`src/rtl/gtech_logic_pkg.sv`:
```
// gtech_logic_pkg: MODE encoding and the per-bit inverted-B logic function used by gtech_logic_pipe
package gtech_logic_pkg;
  typedef enum logic [1:0] {
    MODE_OR_NOT   = 2'd0,
    MODE_AND_NOT  = 2'd1,
    MODE_XNOR_NOT = 2'd2,
    MODE_NOR_NOT  = 2'd3
  } mode_e;
  // single-bit operation; callers apply it across any width with a generate loop
  function automatic logic logic_op(input mode_e mode, input logic a, input logic b);
    logic nb;
    nb = ~b;
    return mode == MODE_OR_NOT  ? (a | nb) :
           mode == MODE_AND_NOT ? (a & nb) :
           mode == MODE_XNOR_NOT ? ~(a ^ nb) : ~(a | nb);
  endfunction
endpackage

```
`src/rtl/gtech_logic_stage.sv`:
```
// gtech_logic_stage: one valid/ready register stage of W-bit payload
//   CLK/RST: clock, sync active-high reset
//   i_valid/i_data: upstream payload; i_ready: downstream stage can take data
//   o_valid/o_data: registered payload
module gtech_logic_stage #(
  parameter int W = 8
) (
  input  logic         CLK,
  input  logic         RST,
  input  logic         i_valid,
  input  logic [W-1:0] i_data,
  input  logic         i_ready,
  output logic         o_valid,
  output logic [W-1:0] o_data
);
  logic         r_valid;
  logic [W-1:0] r_data;
  logic         w_load;
  assign w_load  = ~r_valid | i_ready;
  assign o_valid = r_valid;
  assign o_data  = r_data;
  always_ff @(posedge CLK) begin
    if (RST) begin
      r_valid <= 1'b0;
      r_data  <= '0;
    end else if (w_load) begin
      r_valid <= i_valid;
      if (i_valid) r_data <= i_data;
    end
  end
endmodule

```
`src/rtl/gtech_logic_pipe.sv`:
```
// gtech_logic_pipe: selectable inverted-B bitwise function feeding a STAGES-deep valid/ready pipeline
//   CLK/RST: clock, sync active-high reset
//   MODE/A/B/IN_VALID/IN_READY: input handshake; Z/OUT_VALID/OUT_READY: output handshake
//   XFER_CNT: wrapping count of accepted input transfers
//   GTECH_LOGIC_PIPE_PARITY_EN adds Z_PAR, the even parity of Z carried through the pipe alongside it
module gtech_logic_pipe
  import gtech_logic_pkg::*;
#(
  parameter int WIDTH  = 8,
  parameter int STAGES = 2,
  parameter int CNT_W  = 16
) (
  input  logic             CLK,
  input  logic             RST,
  input  logic [1:0]       MODE,
  input  logic             IN_VALID,
  output logic             IN_READY,
  input  logic [WIDTH-1:0] A,
  input  logic [WIDTH-1:0] B,
  output logic             OUT_VALID,
  input  logic             OUT_READY,
  output logic [WIDTH-1:0] Z,
`ifdef GTECH_LOGIC_PIPE_PARITY_EN
  output logic             Z_PAR,
`endif
  output logic [CNT_W-1:0] XFER_CNT
);
`ifdef GTECH_LOGIC_PIPE_PARITY_EN
  localparam int PW = WIDTH + 1;
`else
  localparam int PW = WIDTH;
`endif
  logic [WIDTH-1:0] w_op;
  logic [STAGES:0]  w_valid;
  logic [STAGES:0]  w_rdy;
  logic [PW-1:0]    w_data [STAGES+1];
  logic [CNT_W-1:0] r_xfer_cnt;
  for (genvar i = 0; i < WIDTH; i++) begin : g_op
    assign w_op[i] = logic_op(mode_e'(MODE), A[i], B[i]);
  end
`ifdef GTECH_LOGIC_PIPE_PARITY_EN
  assign w_data[0]    = {^w_op, w_op};
  assign {Z_PAR, Z}   = w_data[STAGES];
`else
  assign w_data[0]    = w_op;
  assign Z            = w_data[STAGES];
`endif
  assign w_valid[0]     = IN_VALID;
  assign w_rdy[STAGES]  = OUT_READY;
  for (genvar s = 0; s < STAGES; s++) begin : g_stage
    // ready_s unrolled over the registered valids: loads if any later stage is empty or the sink accepts
    assign w_rdy[s] = OUT_READY | ~&w_valid[STAGES:s+1];
    gtech_logic_stage #(.W(PW)) u_stage (
      .CLK     (CLK),
      .RST     (RST),
      .i_valid (w_valid[s]),
      .i_data  (w_data[s]),
      .i_ready (w_rdy[s+1]),
      .o_valid (w_valid[s+1]),
      .o_data  (w_data[s+1])
    );
  end
  assign IN_READY  = w_rdy[0] & ~RST;
  assign OUT_VALID = w_valid[STAGES];
  assign XFER_CNT  = r_xfer_cnt;
  always_ff @(posedge CLK)
    r_xfer_cnt <= RST ? '0 : r_xfer_cnt + CNT_W'(IN_VALID & IN_READY);
endmodule

```
`config.mk`:
```
export PLATFORM = asap7
export DESIGN_NAME = gtech_logic_pipe
export DESIGN_NICKNAME = d
export VERILOG_FILES = /design/src/rtl/gtech_logic_pkg.sv /design/src/rtl/gtech_logic_stage.sv /design/src/rtl/gtech_logic_pipe.sv
export SDC_FILE = /design/constraint.sdc
export NUM_CORES = 1
export LEC_CHECK = 0
export ABC_CLOCK_PERIOD_IN_PS = 322
export CORE_UTILIZATION = 56
export CORNER = WC
export DETAILED_ROUTE_END_ITERATION = 10
export DONT_BUFFER_PORTS = 1
export GPL_TIMING_DRIVEN = 0
export PLACE_DENSITY = 0.77
export SYNTH_ARGS = -nofsm -noshare
export SYNTH_HDL_FRONTEND = slang
export SYNTH_SLANG_ARGS = --single-unit
```
`constraint.sdc`:
```
# times in ps, capacitances in fF
create_clock -name CLK -period 322 [get_ports CLK]
set_clock_uncertainty 5 [all_clocks]
set_input_delay 16.1 -clock CLK [delete_from_list [all_inputs] [get_ports CLK]]
set_output_delay 16.1 -clock CLK [all_outputs]
set_load 1 [all_outputs]
```
### Yosys cells after proc, flatten, opt, wreduce, memory -nomap -nowiden

Cells that the tools add are included.

| storage, ports and cells | value |
|---|---|
| register bits after elaboration | 34 |
| output and inout bits | 26 |
| logic and storage cells | 95 |

| cells by class | value |
|---|---|
| add/sub/neg operators | 1 |
| eq/ne operators | 2 |
| mux-type cells | 24 |
| bitwise logic cells | 57 |
| reduce and logical (&&, ||, !) cells | 6 |

Operators with widths:

| cell | count |
|---|---|
| $not A1 Y1 | 27 |
| $mux W1 | 24 |
| $add A16 B1 Y16 | 1 |
| $or A1 B1 Y1 | 12 |
| $and A1 B1 Y1 | 10 |
| $xor A1 B1 Y1 | 8 |
| $reduce_and A2 Y1 | 3 |
| $eq A2 B1 Y1 const B | 1 |
| $eq A2 B2 Y1 const B | 1 |
| $logic_not A1 Y1 | 2 |
| $logic_not A2 Y1 | 1 |

### Longest topological paths before layout

| depth | value |
|---|---|
| depth in word-level cells | 6 |
| depth in mapped cells | 6 |
| gate-level depth less buffers | 4 |

### By module

From an unflattened synthesis, not the netlist that was laid out.

| second synthesis, totals | value |
|---|---|
| cell total of the unflattened synthesis | 245 |
| area, all modules | 28.766 um^2 |

Modules (own cells, without submodules):

| module | instances | cells an instance | area an instance (um^2) | seq. area each (um^2) |
|---|---|---|---|---|
| gtech_logic_pipe | 1 | 151 | 16.957 | 4.666 |
| gtech_logic_stage | 2 | 47 | 5.905 | 2.624 |

### Worst setup path before layout

Ideal clock, no wire load.

| timing | value |
|---|---|
| path type | reg2reg |
| from | register r_xfer_cnt[2] (netlist: XFER_CNT[2]) |
| to | register r_xfer_cnt[6] (netlist: XFER_CNT[6]) |
| setup time | 9.2 ps |
| data arrival time | 346.6 ps |
| setup slack | -38.8 ps |
| cell stages (with the launch flop) | 5 |
| buffers on the path | 0 |
| clock period less this slack | 360.8 ps |
| path through | DFFHQNx1 OR3x1 OR5x1 OR3x1 AO21x2 |

| between the ends | value |
|---|---|
| longest elaborated chain between the ends | 1 |

Ends and longest elaborated chain:

| item | line | text |
|---|---|---|
| start: declaration | gtech_logic_pipe.sv:37 | `logic [CNT_W-1:0] r_xfer_cnt;` |
| start signal: assignment | gtech_logic_pipe.sv:67 | `r_xfer_cnt <= RST ? '0 : r_xfer_cnt + CNT_W'(IN_VALID & IN_READY);` |
| $add A16 B1 Y16 | gtech_logic_pipe.sv:67 |  |

No other way between the ends.
A chain may end at the register's enable or synchronous reset.

### Worst setup path in the final report

| timing | value |
|---|---|
| from | register g_stage[1].u_stage.r_valid |
| to | register r_xfer_cnt[9] (netlist: XFER_CNT[9]) |

| between the ends | value |
|---|---|
| longest elaborated chain between the ends | 6 |

Ends and longest elaborated chain:

| item | line | text |
|---|---|---|
| start: declaration | gtech_logic_stage.sv:16 | `logic r_valid;` |
| start signal: assignment | gtech_logic_stage.sv:27 | `r_valid <= i_valid;` |
| $reduce_and A2 Y1 | gtech_logic_pipe.sv:52 | `assign w_rdy[s] = OUT_READY \| ~&w_valid[STAGES:s+1];` |
| $logic_not A1 Y1 | gtech_logic_pipe.sv:52 |  |
| $or A1 B1 Y1 | gtech_logic_pipe.sv:52 |  |
| $and A1 B1 Y1 | gtech_logic_pipe.sv:63 | `assign IN_READY = w_rdy[0] & ~RST;` |
| $and A1 B1 Y1 | gtech_logic_pipe.sv:67 |  |
| $add A16 B1 Y16 | gtech_logic_pipe.sv:67 |  |

No other way between the ends.

==> flow_summary.ini <==
[global_route]
grt_pass1_wl_um = 846
grt_pass1_vias = 1936
global_route.overflow_total = 0
track_usage = 0.0773
grt_max_degree = 11

[timing]
grt_setup_unrepaired = yes
fin_ws_ps = -38.4
max_clock_freq_mhz = 2770
finalCriticalPeriod_ps = 360
final_setup_violations = 32
timing.max_slew.rel_slack = 0.703
maxSlewViolCount = 0
final.setup.tns_ps = -672
tightestPinTransition_ps = 95.2
final_worst_path_cycle_share = 1.12
finalHoldViolCount = 0

[synth]
yosys-top-cells-area = DFFHQNx1, OA211x2, INVx1
syn-num-nets = 263
synth_area_um2 = 28.6
synth.lib_cells_used.distinct = 29
synth_cells = 241
synth.largest_area_cell = DFFHQNx1
synth-seq-area-share = 0.347
synth-seq-cells = 34
synth_top_area_share = 0.347
synth.yosys.warnings = 1
synth_area_per_cell_um2 = 0.119

[clock_tree]
clock_tree.htree_level_count = 2
tritoncts = done
clock_latency_ps = 75
clkSinkCount = 34
cts_buffer_depth = 2
clkTransAtPathRegs_ps = 44
clk_root_buffer_cell = BUFx2
cts_made_buffers = 5

[power_and_ir_drop]
combinationalPowerShare = 0.190
net_sw_power_mw = 0.0472
power_leakage_nw = 407
cell_internal_pwr_mw = 0.139
p_seq_frac = 0.564
vdd.ir_drop.worst_mv = 1.33
netSwitchingFraction = 0.252
clock_power_share = 0.246
power-per-cell-area_nw_per_um2 = 5560

[finish]
diodes = 0
synthToLayoutAreaGrowth_pct = 17.6
post_route_cells_drive_above_1_share = 0.457
design.final.nets = 299
final.fill_count = 278
layout.core_utilization = 0.677

[drt]
detail_route.wl_per_cell_um = 1.61
drt.antenna.violating_nets = 0
drt_wl_total_um = 528
drt_first_pass_iters = 4
route.vias.total = 2137
vias_per_cell = 6.52
dr.first_iter.drc_count = 37
drc = 0

[placed_design]
dpl.hpwl_um = 385
placement.io_buffers = 0
gp_congestion = 0.525

[floorplanning]
initial_standard_cell_utilization_of_the_core = 0.576
die_h_um = 9.15
floorplan.die_area_um2 = 83.6
ios = 48
die_w_um = 9.15
row_count = 26
fp.coreArea_um2 = 49.7

[run]
cap_violations = 0

[setup_path]
worstPathCellList = OR3x2 -> AND4x2 -> AND5x1 -> OA21x2
worst_setup_path_end_kind = flip-flop
worst_setup_path_start_kind = flip-flop
r2r_start = g_stage[1].u_stage.o_valid$_SDFFE_PP0P_
critPathTopFamily = simple AND/OR/NAND/NOR gates
critPathRequiredTime_ps = 374
crit_start = g_stage[1].u_stage.o_valid$_SDFFE_PP0P_
critical-path-max-stage-delay_ps = 105
regToRegSetupSlack_ps = -38
path_class = reg2reg
timing.critical_path.slowest_stage_cell = DFFHQNx1
crit_path_max_fanout = 7
timing.critical_path.buf_inv = 0
crit_arrival_ps = 412

[outcome]
failed_checks = setup timing
run_status = finished, violations left

[hold_path]
min_from = RST
hp-class = in2reg
power groups by stage:
stage | logic, mW | registers [mW] | clock network (mW)
final | 0.0355 | 0.105 | 0.0460
after floorplan | 0.0281 | 0.109 | 0
after global routing | 0.0373 | 0.106 | 0.0493
after CTS | 0.0344 | 0.105 | 0.0463
after detailed placement | 0.0305 | 0.110 | 0
after global placement | 0.0303 | 0.110 | 0
logic make-up (layout without fill, tap and decap cells):
logic type,Yosys count,after routing,synth area share
compound gates,54,54,0.218
buf+inv,69,103,0.136
xor+xnor,3,3,0.0168
simple gates,78,79,0.268
flops,34,34,0.347
fa+ha+maj,3,3,0.0138
layout by cell type, fill, tap and decap left out, drive strengths merged:
cell    instances
OR2             4
OR5             2
BUF            56
AOI21           1
OAI21           3
AO21           10
AND5            7
MAJ             3
INV            47
OR4             9
OA211          21
AND2            6
AND3           10
XNOR2           3
DFFHQN         34
NOR2           11
OR3            17
AND4            3
NOR3            2
OA21           15
OA31            4
NAND2           8
path summary, 6_finish.rpt:
kind | to | cells after the start
max | XFER_CNT[9]$_SDFF_PP0_ | 4
min | XFER_CNT[14]$_SDFF_PP0_ | 4
max reg2reg | XFER_CNT[9]$_SDFF_PP0_ | 4
min reg2reg | g_stage[0].u_stage.o_data[6]$_SDFFE_PP0P_ | 2
tightest hold or removal path, cell delays in order:
cell    delay [ps]
BUFx2           21
BUFx6f          24
NOR2x1          12
AO21x2          35
layer usage:
layer  GRT usage  part of all wire  vias to the layer above  wire, µm
M1             -                 -                      885         -
M2         0.172              0.41                     1116       216
M3         0.139              0.45                      113       235
M4        0.0393              0.10                       23        54
M5        0.0290             0.042                        0        22
M6             0                 0                        0         0
M7             0                 0                        -         0
repair_timing:
| item | in CTS | in global routing |
|---|---|---|
| cloned | 1 | 0 |
| resized for setup | 4 | 6 |
| setup buffers | 12 | 6 |
| hold endpoints to repair | 18 | 2 |
| pin swaps | 10 | 9 |
| hold buffers | 15 | 1 |
| endpoints found under the setup margin | 32 | 33 |
sequential cells by signal (all words and copies together), names as in the netlist:
register                 flops
g_stage.u_stage.o_valid      2
g_stage.u_stage.o_data      16
XFER_CNT                    16
through the flow:
step	setup WS, ps	total power, mW	hold slack [ps]	std cells	instance area, µm²
2_1_floorplan	-27.9	0.137	28.3	241	29.1
4_1_cts	-40.0	0.186	0.425	322	32.9
3_5_place_dp	-50.1	0.140	29.4	293	30.6
5_1_grt	-41.0	0.192	-0.327	328	33.6
6_report	-38.4	0.187	2.50	328	33.6
3_3_place_gp	-47.1	0.140	29.3	293	30.6
Yosys cell counts:
| library cell | number |
|---|---|
| BUFx2 | 19 |
| BUFx6f | 3 |
| OR5x1 | 2 |
| OA21x2 | 15 |
| INVx2 | 1 |
| AOI21x1 | 1 |
| OR3x1 | 16 |
| OR4x1 | 9 |
| OR3x2 | 1 |
| NOR3x1 | 1 |
| DFFHQNx1 | 34 |
| OA211x2 | 21 |
| NAND2x1 | 6 |
| OAI21x1 | 3 |
| AND2x2 | 6 |
| NOR3x2 | 1 |
| AO21x1 | 7 |
| MAJx2 | 3 |
| XNOR2x2 | 3 |
| AND4x1 | 3 |
| OR2x2 | 2 |
| AO21x2 | 3 |
| NOR2x1 | 11 |
| NAND2x2 | 1 |
| OA31x2 | 4 |
| INVx1 | 46 |
| OR2x4 | 2 |
| AND3x1 | 10 |
| AND5x1 | 7 |
layout make-up:
cell class,count,area (µm²),share of cell area
plain buffers,16,1.47,0.0438
clock buffers,6,0.481,0.0143
inverters,47,2.07,0.0616
multi-input cells,139,15.4,0.459
flip-flops and latches,34,9.91,0.295
well taps,52,1.52,0.0451
repair buffers,34,2.74,0.0815
Note: power is estimated with default switching activity, not from simulation.
